## src/rtl/match_ctrl.sv

```systemverilog
// Match controller for the pong datapath: serve/freeze sequencing, scoring
// with configurable win score and margin, rally speed ramp and player pause.
// The ball itself lives outside; its edge/hit events arrive here and the
// speed/ball_reset outputs steer it.
module match_ctrl #(
   parameter int SCORE_W      = 4,
   parameter int WIN_SCORE    = 9,
   parameter int WIN_BY       = 1,
   parameter int SPEED_W      = 4,
   parameter int SPEED_MAX    = 15,
   parameter int RAMP_HITS    = 4,
   parameter int FREEZE_W     = 17,
   parameter int POINT_FREEZE = 8000,
   parameter int GAME_FREEZE  = 131071
) (
   input  logic               game_clk,
   input  logic               reset,
   input  logic               start,
   input  logic               pause,
   input  logic               out_left,
   input  logic               out_right,
   input  logic               hit,
   input  logic [SPEED_W-1:0] difficulty,
   output logic [SPEED_W-1:0] speed,
   output logic               ball_reset,
   output logic               serve_dir,
   output logic [SCORE_W-1:0] score_p1,
   output logic [SCORE_W-1:0] score_p2,
   output logic               game_over,
   output logic               winner,
   output logic               paused
);

   // Rally counter must hold RAMP_HITS; keep at least one bit when the ramp is off.
   localparam int RALLY_W = (RAMP_HITS < 2) ? 1 : $clog2(RAMP_HITS + 1);

   localparam logic [SCORE_W-1:0]  WIN_SCORE_L = SCORE_W'(WIN_SCORE);
   localparam logic [SCORE_W-1:0]  WIN_BY_L    = SCORE_W'(WIN_BY);
   localparam logic [SCORE_W-1:0]  SCORE_ONE   = {{(SCORE_W-1){1'b0}}, 1'b1};
   localparam logic [SCORE_W-1:0]  SCORE_SAT   = {SCORE_W{1'b1}};
   localparam logic [SPEED_W-1:0]  SPEED_MAX_L = SPEED_W'(SPEED_MAX);
   localparam logic [SPEED_W-1:0]  SPEED_ZERO  = {SPEED_W{1'b0}};
   localparam logic [FREEZE_W-1:0] CNT_ONE     = {{(FREEZE_W-1){1'b0}}, 1'b1};
   localparam logic [FREEZE_W-1:0] CNT_ZERO    = {FREEZE_W{1'b0}};
   localparam logic [FREEZE_W-1:0] CNT_GAME    = FREEZE_W'(GAME_FREEZE);
   localparam logic [FREEZE_W-1:0] CNT_POINT   = FREEZE_W'(POINT_FREEZE);
   localparam logic [RALLY_W-1:0]  RALLY_ZERO  = {RALLY_W{1'b0}};
   localparam logic [RALLY_W-1:0]  RALLY_ONE   = {{(RALLY_W-1){1'b0}}, 1'b1};
   localparam logic [RALLY_W-1:0]  RALLY_TOP   = RALLY_W'(RAMP_HITS);

   typedef enum logic [1:0] {
      FREEZE = 2'd0,
      SERVE  = 2'd1,
      PLAY   = 2'd2,
      PAUSED = 2'd3
   } state_t;

   state_t               state_q,       state_d;
   logic [FREEZE_W-1:0]  frz_cnt_q,     frz_cnt_d;
   logic [SCORE_W-1:0]   score_p1_q,    score_p1_d;
   logic [SCORE_W-1:0]   score_p2_q,    score_p2_d;
   logic [SPEED_W-1:0]   speed_q,       speed_d;
   logic [SPEED_W-1:0]   saved_speed_q, saved_speed_d;
   logic [RALLY_W-1:0]   rally_q,       rally_d;
   logic                 ball_reset_q,  ball_reset_d;
   logic                 serve_dir_q,   serve_dir_d;
   logic                 game_over_q,   game_over_d;
   logic                 winner_q,      winner_d;
   logic                 paused_q,      paused_d;

   logic [SCORE_W-1:0]   p1_inc_s;
   logic [SCORE_W-1:0]   p2_inc_s;
   logic [SPEED_W-1:0]   serve_speed_s;
   logic [SPEED_W:0]     speed_wide_s;
   logic [SPEED_W-1:0]   ramp_speed_s;
   logic [RALLY_W-1:0]   rally_inc_s;

   // A scorer wins on reaching the win score with the required lead, or on
   // hitting the counter ceiling so the score can never wrap.
   function automatic logic wins(input logic [SCORE_W-1:0] mine,
                                 input logic [SCORE_W-1:0] opp);
      logic lead_ok;
      lead_ok = (mine > opp) && ((mine - opp) >= WIN_BY_L);
      return ((mine >= WIN_SCORE_L) && lead_ok) || (mine == SCORE_SAT);
   endfunction

   // Arithmetic shared by the state machine: incremented scores, clamped speeds.
   always_comb begin
      p1_inc_s      = score_p1_q + SCORE_ONE;
      p2_inc_s      = score_p2_q + SCORE_ONE;
      serve_speed_s = (difficulty > SPEED_MAX_L) ? SPEED_MAX_L : difficulty;
      speed_wide_s  = {1'b0, speed_q} + {{SPEED_W{1'b0}}, 1'b1};
      ramp_speed_s  = (speed_wide_s > {1'b0, SPEED_MAX_L}) ? SPEED_MAX_L
                                                            : speed_wide_s[SPEED_W-1:0];
      rally_inc_s   = rally_q + RALLY_ONE;
   end

   // Next-state and next-output logic for the match state machine.
   always_comb begin
      state_d       = state_q;
      frz_cnt_d     = frz_cnt_q;
      score_p1_d    = score_p1_q;
      score_p2_d    = score_p2_q;
      speed_d       = speed_q;
      saved_speed_d = saved_speed_q;
      rally_d       = rally_q;
      serve_dir_d   = serve_dir_q;
      game_over_d   = game_over_q;
      winner_d      = winner_q;
      paused_d      = paused_q;

      case (state_q)
         FREEZE: begin
            speed_d = SPEED_ZERO;
            if (frz_cnt_q == CNT_ONE) begin
               state_d   = SERVE;
               frz_cnt_d = CNT_ZERO;
               if (game_over_q) begin
                  score_p1_d  = {SCORE_W{1'b0}};
                  score_p2_d  = {SCORE_W{1'b0}};
                  game_over_d = 1'b0;
               end else begin
                  game_over_d = game_over_q;
               end
            end else if (start) begin
               frz_cnt_d = CNT_ONE;
            end else begin
               frz_cnt_d = frz_cnt_q - CNT_ONE;
            end
         end
         SERVE: begin
            rally_d = RALLY_ZERO;
            speed_d = serve_speed_s;
            state_d = PLAY;
         end
         PLAY: begin
            if (out_left) begin
               score_p1_d  = p1_inc_s;
               serve_dir_d = 1'b0;
               speed_d     = SPEED_ZERO;
               state_d     = FREEZE;
               if (wins(p1_inc_s, score_p2_q)) begin
                  game_over_d = 1'b1;
                  winner_d    = 1'b0;
                  frz_cnt_d   = CNT_GAME;
               end else begin
                  frz_cnt_d   = CNT_POINT;
               end
            end else if (out_right) begin
               score_p2_d  = p2_inc_s;
               serve_dir_d = 1'b1;
               speed_d     = SPEED_ZERO;
               state_d     = FREEZE;
               if (wins(p2_inc_s, score_p1_q)) begin
                  game_over_d = 1'b1;
                  winner_d    = 1'b1;
                  frz_cnt_d   = CNT_GAME;
               end else begin
                  frz_cnt_d   = CNT_POINT;
               end
            end else if (pause) begin
               saved_speed_d = speed_q;
               speed_d       = SPEED_ZERO;
               paused_d      = 1'b1;
               state_d       = PAUSED;
            end else if (hit && (RAMP_HITS != 0)) begin
               if (rally_inc_s == RALLY_TOP) begin
                  rally_d = RALLY_ZERO;
                  speed_d = ramp_speed_s;
               end else begin
                  rally_d = rally_inc_s;
               end
            end else begin
               state_d = PLAY;
            end
         end
         PAUSED: begin
            if (pause) begin
               speed_d  = saved_speed_q;
               paused_d = 1'b0;
               state_d  = PLAY;
            end else begin
               speed_d  = SPEED_ZERO;
            end
         end
         default: begin
            state_d   = FREEZE;
            frz_cnt_d = CNT_GAME;
            speed_d   = SPEED_ZERO;
         end
      endcase

      // ball_reset is registered so it is high exactly while the state is SERVE.
      ball_reset_d = (state_d == SERVE);
   end

   // State and output registers with synchronous reset to the game-start freeze.
   always_ff @(posedge game_clk) begin
      if (reset) begin
         state_q       <= FREEZE;
         frz_cnt_q     <= CNT_GAME;
         score_p1_q    <= {SCORE_W{1'b0}};
         score_p2_q    <= {SCORE_W{1'b0}};
         speed_q       <= SPEED_ZERO;
         saved_speed_q <= SPEED_ZERO;
         rally_q       <= RALLY_ZERO;
         ball_reset_q  <= 1'b1;
         serve_dir_q   <= 1'b0;
         game_over_q   <= 1'b0;
         winner_q      <= 1'b0;
         paused_q      <= 1'b0;
      end else begin
         state_q       <= state_d;
         frz_cnt_q     <= frz_cnt_d;
         score_p1_q    <= score_p1_d;
         score_p2_q    <= score_p2_d;
         speed_q       <= speed_d;
         saved_speed_q <= saved_speed_d;
         rally_q       <= rally_d;
         ball_reset_q  <= ball_reset_d;
         serve_dir_q   <= serve_dir_d;
         game_over_q   <= game_over_d;
         winner_q      <= winner_d;
         paused_q      <= paused_d;
      end
   end

   assign speed      = speed_q;
   assign ball_reset = ball_reset_q;
   assign serve_dir  = serve_dir_q;
   assign score_p1   = score_p1_q;
   assign score_p2   = score_p2_q;
   assign game_over  = game_over_q;
   assign winner     = winner_q;
   assign paused     = paused_q;

endmodule
```

## config.mk

```make
export PLATFORM = asap7
export DESIGN_NAME = match_ctrl
export DESIGN_NICKNAME = d
export VERILOG_FILES = /design/src/rtl/match_ctrl.sv
export SDC_FILE = /design/constraint.sdc
export NUM_CORES = 1
export LEC_CHECK = 0
export ABC_AREA = 1
export ABC_CLOCK_PERIOD_IN_PS = 230
export BUFFER_PORTS_ARGS = -buffer_cell BUFx2_ASAP7_75t_R
export CAP_MARGIN = 20
export CORE_AREA = 1 1 9.5 9.7
export CORNER = BC
export DETAILED_ROUTE_END_ITERATION = 10
export DIE_AREA = 0 0 10.5 10.7
export PLACE_DENSITY = 0.79
export REMOVE_ABC_BUFFERS = 1
export SETUP_SLACK_MARGIN = 10.0
export SLEW_MARGIN = 20
export SYNTH_ARGS = -nofsm -noshare
export SYNTH_HDL_FRONTEND = slang
export SYNTH_SLANG_ARGS = --single-unit
```

## constraint.sdc

```tcl
# times in ps, capacitances in fF
create_clock -name game_clk -period 230 [get_ports game_clk]
set_clock_uncertainty 5 [all_clocks]
set_input_delay 34.5 -clock game_clk [delete_from_list [all_inputs] [get_ports game_clk]]
set_output_delay 34.5 -clock game_clk [all_outputs]
set_load 1 [all_outputs]
```

### After elaboration in Yosys (flattened, before gate mapping)

Cells that the tools add are included.

* ROM bits: 0
* bits in latches: 0
* register bits after elaboration: 43
* bits in writable memories: 0
* input port bits: 11
* memories kept: 0

* shift-type cells: 0
* divide/modulo/power cells: 0
* $mul: 0
* add/subtract/negate cells: 7
* order comparisons: 7
* muxes and demuxes: 50
* bitwise gates (word level): 2
* equal/unequal tests: 24
* reduce and logical (&&, ||, !) cells: 22

Operators by type and width (count)
* $mux 17: 6
* $mux 4: 12
* $pmux 17 s2: 1
* $ne 2x2->1 const B: 10
* $reduce_and 5->1: 4
* $eq 17x1->1 const B: 1
* $sub 17x1->17 const B: 1
* $pmux 4 s2: 2
* $pmux 4 s4: 1
* $mux 3: 5
* $mux 1: 13
* $mux 2: 6
* $reduce_and 4->1: 3
* $ne 5x5->1 const B: 2
* $reduce_bool 2->1: 5
* $ne 3x3->1 const B: 3
* $add 4x1->4 const B: 2
* $eq 4x4->1 const B: 2
* $ge 4x1->1 const B: 2
* $ge 4x4->1 const B: 2
* $gt 4x4->1: 2
* $pmux 2 s4: 1
* $sub 4x4->4: 2
* $pmux 3 s2: 1
* 13 further kinds: 23

### Logic depth before layout (Yosys ltp)

Gate-level depths: netlist of run 1.

* depth in word-level cells: 10
* mapped depth: 10
* gate-level depth less buffers: 9

### Worst setup path before layout of run 1

No wires, ideal clock.

* kind: reg2reg
* start point: register state_q[0]
* end point: register speed_q[2] (netlist: speed[2])
* setup slack: 28.7 ps
* required time: 209.9 ps
* clock period less this slack: 201.3 ps
* library setup time: 15.1 ps
* data arrival time: 181.3 ps
* cell stages (with the launch flop): 9
* cell sequence: DFFHQNx1 > INVx3 > NOR2x2 > AND3x1 > INVx1 > NOR2x1 > INVx2 > OA21x2 > OA21x2

* word-level cells in the longest chain between the ends: 3
* elaborated cells between the ends (all ways): 8

Ends and longest elaborated chain
* start, declared: line 58 `state_t state_q, state_d;`
* start signal, assigned: line 213 `state_q <= state_d;`
* $eq 2x2->1: line 112 `case (state_q)`
* $ne 5x5->1 (no line)
* $reduce_and 2->1 (no line)
* end signal, assigned: line 217 `speed_q <= speed_d;`
* end, declared: line 62 `logic [SPEED_W-1:0] speed_q, speed_d;`

Several ways; a longest one is shown, not always the timed one.
A chain may end at the register's enable or synchronous reset.

### Final worst setup path of run 1

* start point: register score_p1_q[1] (netlist: score_p1[1])
* end point: register frz_cnt_q[5]

* word-level cells in the longest chain between the ends: 9
* elaborated cells between the ends (all ways): 20

Ends and longest elaborated chain
* start, declared: line 60 `logic [SCORE_W-1:0] score_p1_q, score_p1_d;`
* start signal, assigned: line 202 `score_p1_q <= {SCORE_W{1'b0}};`
* start signal, assigned: line 215 `score_p1_q <= score_p1_d;`
* $add 4x1->4 or $sub 4x4->4 (tied branches): line 89, 83
* $sub 4x4->4 or $ge 4x1->1 (tied branches): line 83 `lead_ok = (mine > opp) && ((mine - opp) >= WIN_BY_L);`
* $ge 4x1->1 or $logic_and 1x1->1 (tied branches): line 83
* $logic_and 1x1->1 (on tied branches): line 83, 84
* $logic_and 1x1->1 or $logic_or 1x1->1 (tied branches): line 84 `return ((mine >= WIN_SCORE_L) && lead_ok) || (mine == SCORE_SAT);`
* $logic_or 1x1->1 or $mux 17 (tied branches): line 84, 154
* $mux 17 (on tied branches): line 142, 149
* $mux 17 (*): line 137 `if (out_left) begin`
* $pmux 17 s2 (*): line 112
* end signal, assigned: line 214 `frz_cnt_q <= frz_cnt_d;`
* end, declared: line 59 `logic [FREEZE_W-1:0] frz_cnt_q, frz_cnt_d;`

Mark *: on every way between the ends. The rest lies on a longest branch, timed or not. The select of a mux whose other input is x is not followed.

==> parameters.txt, run 1 <==
Parameter                              Value

Outcome
  Outcome ... completed

Cells and area
  NumNets Final ... 389
  Final Non-Filler Cells ... 441
  Share of cells above drive strength 1 ... 0.2955
  Sequential cell area ... 12.57 um^2
  Fill count ... 382
  Diode count ... 0
  Design area ... 46.04 um^2
  Area used by multi-input combinational logic ... 25.70 um^2
  Post-synthesis to final-layout area growth ... 9.424%
  Post-layout util ... 0.6530

Global routing
  Global-route wire length before repair ... 1.200 mm
  Number of global-route vias before repair ... 2844
  Combined global-route utilization of all metal layers ... 0.08133
  Maximum number of pins on one net before global-route repair ... 19
  Overflow after GRT ... 0

Die
  Count of standard-cell rows ... 31
  Initial Util ... 0.5968
  Die width ... 10.50 um
  Die area ... 112.4 um^2
  Floorplan die height ... 10.70 um
  Number of placed I/O pins ... 28
  Placeable core region ... 70.51 um^2

Yosys
  Share of the yosys chip area belonging to registers ... 0.2980
  Syn Std Cell Area ... 42.08 um^2
  Top-area cell type share of the netlist area ... 0.2980
  Proportion of synthesized flip-flops having asynchronous set or reset ... 0
  Post-synth top area cell ... DFFHQNx1
  Top cells by area in the synthesized netlist ... DFFHQNx1 30%, AOI21x1 8.6%, OAI21x1 7.2%
  Number of synthesized register bits ... 43
  Cell with the most instances after synthesis ... DFFHQNx1
  YS warnings ... 1
  Number of cells produced by synthesis ... 346
  Top cell types by occurrence after synthesis ... 43 x DFFHQNx1, 40 x INVx1, 34 x NAND2x1
  Count of distinct cell types in the synthesized netlist ... 33
  Synth Flop Type ... DFFHQNx1
  Post-synthesis area per instance ... 0.1216 um^2

Clocking
  Number of CTS-inserted buffers ... 5
  Clk root buf ... BUFx2
  Htree depth ... 2
  Clock insertion delay at the later pin of the skew report ... 40 ps
  TritonCTS Sinks ... 43
  Post-CTS clock slew at the launch and capture registers of the worst setup and hold paths ... 29 ps
  Maximum buffer depth of the clock tree ... 2
  CTS tree ... built

Setup path
  Arrival time reported for the critical path endpoint ... 240 ps
  Delay contributed by the slowest stage of the critical path ... 65 ps
  Delay-heaviest family, CP ... compound AO/OA/AOI/OAI gates
  Count of buffer and inverter cells on the critical path ... 0
  CP Class ... reg -> reg
  Launching element of the worst setup path ... score_p1[1]$_SDFFE_PP0P_
  Ordered cell list for the critical path ... NOR2x1 -> XOR2x2 -> AOI21x1 -> AOI21x1 -> OAI21x1 -> OA21x2 -> AOI21x1
  Startpoint of the worst register-to-register path ... score_p1[1]$_SDFFE_PP0P_
  Slowest CP cell ... DFFHQNx1
  Setup slack on the worst flop-to-flop path ... 15 ps
  Cell with the most instances on the worst path ... AOI21x1
  Worst Setup Start Kind ... flop
  Critical-path maximum fanout ... 9
  Endpoint class of the critical path ... flop
  Required time worst endpoint ... 255 ps

Detailed routing
  Vias per std cell ... 6.639
  Total via count after detailed routing ... 2928
  First-pass DRT Iterations ... 3
  Residual DRC ... 0
  Detail Route Antenna Nets ... 0
  Number of DRC violations after detailed-routing iteration 0 ... 70
  Wire per inst ... 1.605 um
  Total wire length after detailed routing ... 708 um

Hold path
  Type of the worst min-delay path ... in -> reg
  Beginning of the worst hold path ... reset

Power
  Power Dens Cells ... 11000 nW/um^2
  Net switching component of the power ... 138.0 uW
  Switching portion of total power ... 0.2725
  Clock network fraction of total power ... 0.294
  Sequential share of power ... 0.586
  Total power of the final layout ... 506.4 uW
  Leakage power of the design ... 28.61 nW
  Logic gate share of total power ... 0.120
  Worst supply voltage drop on vdd ... 2.719 mV
  P_int ... 368.4 uW

STA
  Final setup TNS ... 0 ps
  Minimum clock period after layout ... 214.9 ps
  Final period util ... 0.9344
  Unrepaired setup endpoints after global routing ... no
  Slew @ Worst Pin ... 72.04 ps
  Top achievable clock speed ... 4.653 GHz
  Final hold violations ... 0
  Hold slack ... 5.985 ps
  Worst max-slew margin expressed relative to the limit ... 0.7749
  Worst-case setup margin in the final layout ... 15.09 ps
  Count of pins over their slew limit ... 0
  Final setup violating endpoints ... 0

Placement
  PortBufs ... 27
  Routability Congestion ... 0.5205
  Instance area at placement ... 45.26 um^2
  Setup slack at placement ... 16.47 ps
  DP HPWL ... 554.4 um
  Total instance count after detailed placement ... 432

Flow run
  Max-capacitance violation count ... 0
[worst reg2reg max path: stages (launching register included)]
cell,delay (ps)
DFFHQNx1,65
NOR2x1,19
XOR2x2,30
AOI21x1,9
AOI21x1,11
OAI21x1,15
OA21x2,36
AOI21x1,15
[power groups by stage]
stage                     combinational, mW  sequential [mW]  clock [mW]
after floorplan                      0.0446            0.308           0
after global placement               0.0593            0.307           0
after detailed placement             0.0598            0.308           0
after CTS                            0.0599            0.297       0.150
after global routing                 0.0635            0.297       0.158
final                                0.0609            0.297       0.149
[per-layer routing]
metal	wire (um)	share of wire	track usage
M6	0	0	0
M7	0	0	0
M3	358	0.51	0.1710
M5	23	0.032	0.02218
M2	282	0.40	0.1766
M4	44	0.062	0.02308
[flip-flops by register name, indices dropped and copies added (netlist names)]
register,count
state_q,2
serve_dir,1
score_p2,4
frz_cnt_q,17
game_over,1
rally_q,3
winner,1
paused,1
ball_reset,1
score_p1,4
saved_speed_q,4
speed,4
[worst paths after layout]
| kind | end | cells past startpoint |
|---|---|---|
| worst min-delay path | score_p2[3]$_SDFFE_PP0P_ | 2 |
| worst max register to register | frz_cnt_q[5]$_SDFFE_PP1P_ | 7 |
| worst min register to register | winner$_SDFFE_PP0P_ | 1 |
| worst max-delay path | frz_cnt_q[5]$_SDFFE_PP1P_ | 7 |
[area by class of cell]
cell class | instances | share of cell area
Clock buffer | 8 | 0.01457
Inverter | 51 | 0.05320
Multi-Input combinational cell | 240 | 0.5583
Sequential cell | 43 | 0.2730
Timing Repair Buffer | 37 | 0.06175
Tap cell | 62 | 0.03927
[placed cells by master (no fill, tap or decap), types with 2 or more instances in the layout]
| cell type | instances |
|---|---|
| DFFHQNx1 | 41 |
| INVx1 | 40 |
| NAND2x1 | 34 |
| BUFx2 | 33 |
| NOR2x1 | 31 |
| AOI21x1 | 31 |
| OAI21x1 | 26 |
| AO21x1 | 21 |
| AND2x2 | 19 |
| AND3x1 | 16 |
| BUFx3 | 10 |
| OA21x2 | 9 |
| INVx2 | 8 |
| NOR2x2 | 7 |
| OA211x2 | 7 |
| AOI22x1 | 6 |
| AO32x1 | 5 |
| NOR3x1 | 5 |
| NAND3x1 | 5 |
| OR4x1 | 3 |
| NAND2x2 | 3 |
| XNOR2x2 | 3 |
| XOR2x2 | 3 |
| INVx3 | 2 |
| BUFx4f | 2 |
| DFFHQNx2 | 2 |
[kinds of logic after synthesis]
group           after synthesis  synth area share
flops                        43            0.2980
xor+xnor                      7           0.02703
simple gates                127            0.3028
buf+inv                      63           0.09113
compound gates              106            0.2810
[timing repair]
| action | 4_1_cts | 5_1_grt |
|---|---|---|
| resized for setup | 0 | 2 |
| setup endpoints to repair | 0 | 11 |
| hold buffers | 0 | 0 |
| setup buffers | 0 | 1 |
| endpoints found under the hold margin | 0 | 0 |
Note: power is estimated with default switching activity, not from simulation.
==> run 2, diff against run 1 <==
--- a/config.mk
+++ b/config.mk
@@ -9,11 +9,11 @@
 export ABC_CLOCK_PERIOD_IN_PS = 230
 export BUFFER_PORTS_ARGS = -buffer_cell BUFx2_ASAP7_75t_R
 export CAP_MARGIN = 20
-export CORE_AREA = 1 1 9.5 9.7
+export CORE_AREA = 1 1 12.1 12.3
 export CORNER = BC
 export DETAILED_ROUTE_END_ITERATION = 10
-export DIE_AREA = 0 0 10.5 10.7
-export PLACE_DENSITY = 0.79
+export DIE_AREA = 0 0 13.1 13.3
+export PLACE_DENSITY = 0.51
 export REMOVE_ABC_BUFFERS = 1
 export SETUP_SLACK_MARGIN = 10.0
 export SLEW_MARGIN = 20
==> constraint.sdc (replaced) <==
# times in ps, capacitances in fF
create_clock -name game_clk -period 230 [get_ports game_clk]
set_clock_uncertainty 5 [all_clocks]
set_input_delay 46 -clock game_clk [delete_from_list [all_inputs] [get_ports game_clk]]
set_output_delay 46 -clock game_clk [all_outputs]
set_load 1 [all_outputs]
==> parameters.txt, run 2 (same netlist as run 1, synthesis figures left out) <==
Parameter                              Value

Outcome
  Outcome ... completed

Detailed routing
  Detail Route Antenna Nets ... 0 (unchanged)
  Vias per std cell ... 6.217 (-6.4%)
  Residual DRC ... 0 (unchanged)
  Wire per inst ... 1.688 um (+5.1%)
  First-pass DRT Iterations ... 2 (-1)
  Total via count after detailed routing ... 2866 (-2.1%)
  Number of DRC violations after detailed-routing iteration 0 ... 37 (-47%)
  Total wire length after detailed routing ... 778 um (+9.9%)

Global routing
  Overflow after GRT ... 0 (unchanged)
  Combined global-route utilization of all metal layers ... 0.05657 (-0.02476)
  Maximum number of pins on one net before global-route repair ... 19 (unchanged)
  Number of global-route vias before repair ... 2740 (-3.7%)
  Global-route wire length before repair ... 1.277 mm (+6.4%)

Clocking
  TritonCTS Sinks ... 43 (unchanged)
  Post-CTS clock slew at the launch and capture registers of the worst setup and hold paths ... 20 ps (-9 ps)
  Maximum buffer depth of the clock tree ... 2 (unchanged)
  Hold-fix buffer count after cts ... 0 (unchanged)
  Number of CTS-inserted buffers ... 5 (unchanged)
  Clock insertion delay at the later pin of the skew report ... 43 ps (+3 ps)
  CTS tree ... built
  Htree depth ... 2 (unchanged)
  Clk root buf ... BUFx4

Power
  Total power of the final layout ... 515.4 uW (+1.8%)
  Worst supply voltage drop on vdd ... 4.244 mV (+56%)
  Power Dens Cells ... 11030 nW/um^2 (+0.28%)
  Leakage power of the design ... 28.83 nW (+0.76%)

Cells and area
  Final Non-Filler Cells ... 461 (+4.5%)
  Post-synthesis to final-layout area growth ... 11.05%
  Share of cells above drive strength 1 ... 0.3008 (+0.005277)
  Most flops, register ... frz_cnt_q
  Flip-flop count of the largest register after layout ... 17 (unchanged)
  Diode count ... 0 (unchanged)
  NumNets Final ... 390 (+0.26%)
  Highest-count cells in the layout ignoring fill and taps ... 40 x INVx1, 39 x DFFHQNx1, 34 x NAND2x1
  Most frequent standard cell in the layout excluding fill and tap cells ... INVx1
  Fill count ... 628 (+64%)

STA
  Unrepaired setup endpoints after global routing ... no
  Minimum clock period after layout ... 210.9 ps (-3.999 ps)
  Final setup TNS ... 0 ps (unchanged)
  Slew @ Worst Pin ... 72.83 ps (+0.7947 ps)
  Count of pins over their slew limit ... 0 (unchanged)
  Top achievable clock speed ... 4.741 GHz (+1.9%)
  Worst max-slew margin expressed relative to the limit ... 0.7724 (-0.002483)
  Final setup violating endpoints ... 0 (unchanged)
  Final hold violations ... 0 (unchanged)
  Final period util ... 0.9170 (-0.01739)
  Worst-case setup margin in the final layout ... 19.09 ps (+3.999 ps)

Placement
  Total instance count after detailed placement ... 452 (+4.6%)
  Routability Congestion ... 0.5289 (+1.6%)
  DP HPWL ... 602.3 um (+8.6%)
  Setup slack at placement ... 14.24 ps (-2.230 ps)
  PortBufs ... 27 (unchanged)

Setup path
  CP Class ... reg -> reg
  Critical-path maximum fanout ... 8 (-1)
  Worst Setup Start Kind ... flop
  Endpoint class of the critical path ... flop
  Required time worst endpoint ... 257 ps (+2 ps)
  Arrival time reported for the critical path endpoint ... 238 ps (-2 ps)

Die
  Number of placed I/O pins ... 28 (unchanged)
  Count of standard-cell rows ... 41 (+32%)
  Floorplan die height ... 13.30 um (+24%)
  Die area ... 174.2 um^2 (+55%)
  Initial Util ... 0.3434 (-0.2534)
  Die width ... 13.10 um (+25%)
  Placeable core region ... 122.5 um^2 (+74%)

Flow run
  Max-capacitance violation count ... 0 (unchanged)

Hold path
  Type of the worst min-delay path ... in -> reg
## run 2: cell count changes in the layout (fill, tap and decap cells not counted)
cell and delta:
BUFx4 +5, INVx3 +1, DFFHQNx2 +2, BUFx2 -5
BUFx4f -2, DFFHQNx1 -2, BUFx3 +1
## run 2: power by group
group          internal (mW)  total, mW  switching [mW]
Clock                 0.0604      0.158          0.0972
Sequential             0.287      0.297          0.0107
Combinational         0.0262     0.0605          0.0343
Total                  0.373      0.515           0.142
## run 2: worst max-delay path, cell delays in order (launching register included)
cell and delay [ps]:
DFFHQNx1 58, INVx2 20, AND3x1 39, INVx2 22
OAI21x1 25, OAI21x1 14, AOI21x1 12
## run 2: timing repair
item	in CTS	in global routing
setup endpoints to repair	0	12
hold endpoints to repair	0	0
gates resized for setup	0	4
setup buffers	0	2
## run 2: final cells by class
type                    count  area [um^2]  share of cell area
clock buffers               6       0.5832             0.01248
clock inverters             1      0.07290            0.001560
inverters                  51        2.449             0.05242
multi-input cells         240        25.70              0.5501
flip-flops and latches     43        12.60              0.2696
well taps                  82        2.391             0.05117
repair buffers             38        2.931             0.06271
## run 2: final timing paths
check	endpoint	slack (ps)	from	cells after the start
worst min register to register	winner$_SDFFE_PP0P_	32	winner$_SDFFE_PP0P_	1
worst min-delay path	frz_cnt_q[10]$_SDFFE_PP1P_	17	start	3
worst max register to register	score_p1[0]$_SDFFE_PP0P_	19	state_q[1]$_SDFF_PP0_	6
worst max-delay path	score_p1[0]$_SDFFE_PP0P_	19	state_q[1]$_SDFF_PP0_	6
## run 2: layer usage
layer,global-route usage,up-vias,routed length (um)
M7,0,-,0
M5,0.01633,0,23
M2,0.1334,1540,341
M1,-,1202,-
M6,0,0,0
M3,0.1107,100,378
M4,0.01635,24,35
## run 2: through the flow
step                      hold WS [ps]  area (um^2)  utilization
final                            16.92        46.73       0.3813
after global routing             15.79        46.73       0.3813
after CTS                        16.07        46.50       0.3794
after detailed placement         31.43        45.84       0.3741
after global placement           31.29        45.84       0.3741
after floorplan                  30.20        40.69            -
==> run 3, diff against run 2 <==
--- a/config.mk
+++ b/config.mk
@@ -6,14 +6,14 @@
 export NUM_CORES = 1
 export LEC_CHECK = 0
 export ABC_AREA = 1
-export ABC_CLOCK_PERIOD_IN_PS = 230
+export ABC_CLOCK_PERIOD_IN_PS = 240
 export BUFFER_PORTS_ARGS = -buffer_cell BUFx2_ASAP7_75t_R
 export CAP_MARGIN = 20
-export CORE_AREA = 1 1 12.1 12.3
+export CORE_AREA = 1 1 9.5 9.7
 export CORNER = BC
 export DETAILED_ROUTE_END_ITERATION = 10
-export DIE_AREA = 0 0 13.1 13.3
-export PLACE_DENSITY = 0.51
+export DIE_AREA = 0 0 10.5 10.7
+export PLACE_DENSITY = 0.79
 export REMOVE_ABC_BUFFERS = 1
 export SETUP_SLACK_MARGIN = 10.0
 export SLEW_MARGIN = 20
==> constraint.sdc (replaced) <==
# times in ps, capacitances in fF
create_clock -name game_clk -period 240 [get_ports game_clk]
set_clock_uncertainty 5 [all_clocks]
set_input_delay 48 -clock game_clk [delete_from_list [all_inputs] [get_ports game_clk]]
set_output_delay 48 -clock game_clk [all_outputs]
set_load 1 [all_outputs]
==> parameters.txt, run 3 (same netlist as run 1, synthesis figures left out) <==
Parameter                              Value

Power
  Leakage power of the design ... 28.41 nW (-1.5%)
  Power Dens Cells ... 11700 nW/um^2 (+6.1%)
  Total power of the final layout ... 536.6 uW (+4.1%)
  Logic gate share of total power ... 0.101 (-0.016)
  Worst supply voltage drop on vdd ... 4.308 mV (+1.5%)
  Net switching component of the power ... 135.3 uW (-4.8%)
  Sequential share of power ... 0.533 (-0.044)
  Switching portion of total power ... 0.2522 (-0.02371)
  P_int ... 401.2 uW (+7.5%)
  Clock network fraction of total power ... 0.366 (+0.060)

Detailed routing
  Total via count after detailed routing ... 2904 (+1.3%)
  First-pass DRT Iterations ... 2 (unchanged)
  Residual DRC ... 0 (unchanged)
  Detail Route Antenna Nets ... 0 (unchanged)
  Wire per inst ... 1.621 um (-4.0%)
  Number of DRC violations after detailed-routing iteration 0 ... 43 (+16%)
  Vias per std cell ... 6.676 (+7.4%)
  Total wire length after detailed routing ... 705 um (-9.4%)

Global routing
  Overflow after GRT ... 0 (unchanged)
  Maximum number of pins on one net before global-route repair ... 19 (unchanged)
  Combined global-route utilization of all metal layers ... 0.08128 (+0.02470)
  Number of global-route vias before repair ... 2743 (+0.11%)
  Top Usage Layer GRT ... M2
  M4 Use GR ... 0.02236 (+0.006011)
  GR Layer Usage M2 ... 0.1921 (+0.05865)
  M3 usage ... 0.1606 (+0.04988)
  Global-route wire length before repair ... 1.202 mm (-5.9%)

Setup path
  CP Class ... reg -> reg
  Worst Setup Start Kind ... flop
  Arrival time reported for the critical path endpoint ... 247 ps (+9 ps)
  Critical-path maximum fanout ... 9 (+1)
  Endpoint class of the critical path ... flop
  Required time worst endpoint ... 265 ps (+8 ps)

Clocking
  Htree depth ... 2 (unchanged)
  Hold-fix buffer count after cts ... 0 (unchanged)
  Post-CTS setup repair buffer count ... 0 (unchanged)
  TritonCTS Sinks ... 43 (unchanged)
  Number of CTS-inserted buffers ... 5 (unchanged)
  CTS tree ... built
  Post-CTS clock slew at the launch and capture registers of the worst setup and hold paths ... 31 ps (+12 ps)
  Clk root buf ... BUFx2
  Clock insertion delay at the later pin of the skew report ... 41 ps (-2 ps)
  Count of cells resized by post-cts repair ... 0 (unchanged)
  Maximum buffer depth of the clock tree ... 2 (unchanged)

Placement
  PortBufs ... 27 (unchanged)
  Setup slack at placement ... 23.83 ps (+9.596 ps)
  Routability Congestion ... 0.5281 (-0.15%)
  DP HPWL ... 551.1 um (-8.5%)

Hold path
  Type of the worst min-delay path ... in -> reg

STA
  Slew @ Worst Pin ... 70.51 ps (-2.318 ps)
  Final setup TNS ... 0 ps (unchanged)
  Worst max-slew margin expressed relative to the limit ... 0.7796 (+0.007243)
  Final hold violations ... 0 (unchanged)
  Worst-case setup margin in the final layout ... 18.54 ps (-0.5499 ps)
  Final setup violating endpoints ... 0 (unchanged)
  Final period util ... 0.9227 (+0.005750)
  Top achievable clock speed ... 4.515 GHz (-4.8%)
  Unrepaired setup endpoints after global routing ... no
  Minimum clock period after layout ... 221.5 ps (+10.55 ps)
  Count of pins over their slew limit ... 0 (unchanged)

Die
  Number of placed I/O pins ... 28 (unchanged)
  Placeable core region ... 70.51 um^2 (-42%)
  Initial Util ... 0.5968 (+0.2534)
  Count of standard-cell rows ... 31 (-24%)
  Die width ... 10.50 um (-20%)
  Die area ... 112.4 um^2 (-36%)
  Floorplan die height ... 10.70 um (-20%)

Outcome
  Outcome ... completed

Cells and area
  Highest-count cells in the layout ignoring fill and taps ... 43 x DFFHQNx1, 40 x INVx1, 34 x NAND2x1
  Share of cells above drive strength 1 ... 0.2788 (-0.02197)
  NumNets Final ... 383 (-1.8%)
  Diode count ... 0 (unchanged)
  Post-synthesis to final-layout area growth ... 8.974%
  Post-layout util ... 0.6503 (+0.2690)
  Most flops, register ... frz_cnt_q
  Flip-flop count of the largest register after layout ... 17 (unchanged)
  Most frequent standard cell in the layout excluding fill and tap cells ... DFFHQNx1

Flow run
  Max-capacitance violation count ... 0 (unchanged)
==> run 3: metal layers <==
| metal | share of wire | wire [um] |
|---|---|---|
| M6 | 0 | 0 |
| M5 | 0.028 | 20 |
| M4 | 0.065 | 46 |
| M2 | 0.43 | 300 |
| M3 | 0.48 | 337 |
| M7 | 0 | 0 |
==> run 3: final cells by class <==
cell class                 count  area [um^2]
sequential                    43        12.54
fill                         397        24.65
tap                           62        1.808
timing repair buffer          31        2.318
inverter                      51        2.449
multi-input combinational    240        25.70
clock buffer                   8        1.035
==> run 3: per-stage QoR <==
stage / hold slack, ps / cells / instance area [um^2]
3_3_place_gp: 32.11 / 427 / 44.82
6_report: 17.45 / 435 / 45.85
2_1_floorplan: 30.20 / 334 / 40.69
5_1_grt: 15.92 / 435 / 45.85
4_1_cts: 17.69 / 435 / 45.85
3_5_place_dp: 31.99 / 427 / 44.82
==> run 3: worst paths after layout <==
| path | from | end | slack (ps) | cells after the start |
|---|---|---|---|---|
| setup reg to reg | score_p1[0]$_SDFFE_PP0P_ | frz_cnt_q[1]$_SDFFE_PP1P_ | 19 | 7 |
| setup / recovery | score_p1[0]$_SDFFE_PP0P_ | frz_cnt_q[1]$_SDFFE_PP1P_ | 19 | 7 |
| hold / removal | out_right | winner$_SDFFE_PP0P_ | 17 | 3 |
| hold reg to reg | winner$_SDFFE_PP0P_ | winner$_SDFFE_PP0P_ | 34 | 1 |
==> run 3: power groups by stage <==
stage	logic [mW]	clock network, mW	registers, mW
floorplan	0.0427	0	0.295
global placement	0.0536	0	0.296
detailed placement	0.0543	0	0.296
CTS	0.0544	0.197	0.286
global route	0.0570	0.205	0.287
finish	0.0543	0.196	0.286
==> run 3: worst max-delay path, stage by stage (launching register included) <==
cell	delay, ps
DFFHQNx1	68
NOR2x1	21
XOR2x2	30
AOI21x1	9
AOI21x1	11
OAI21x1	15
OA21x2	35
AOI21x1	13
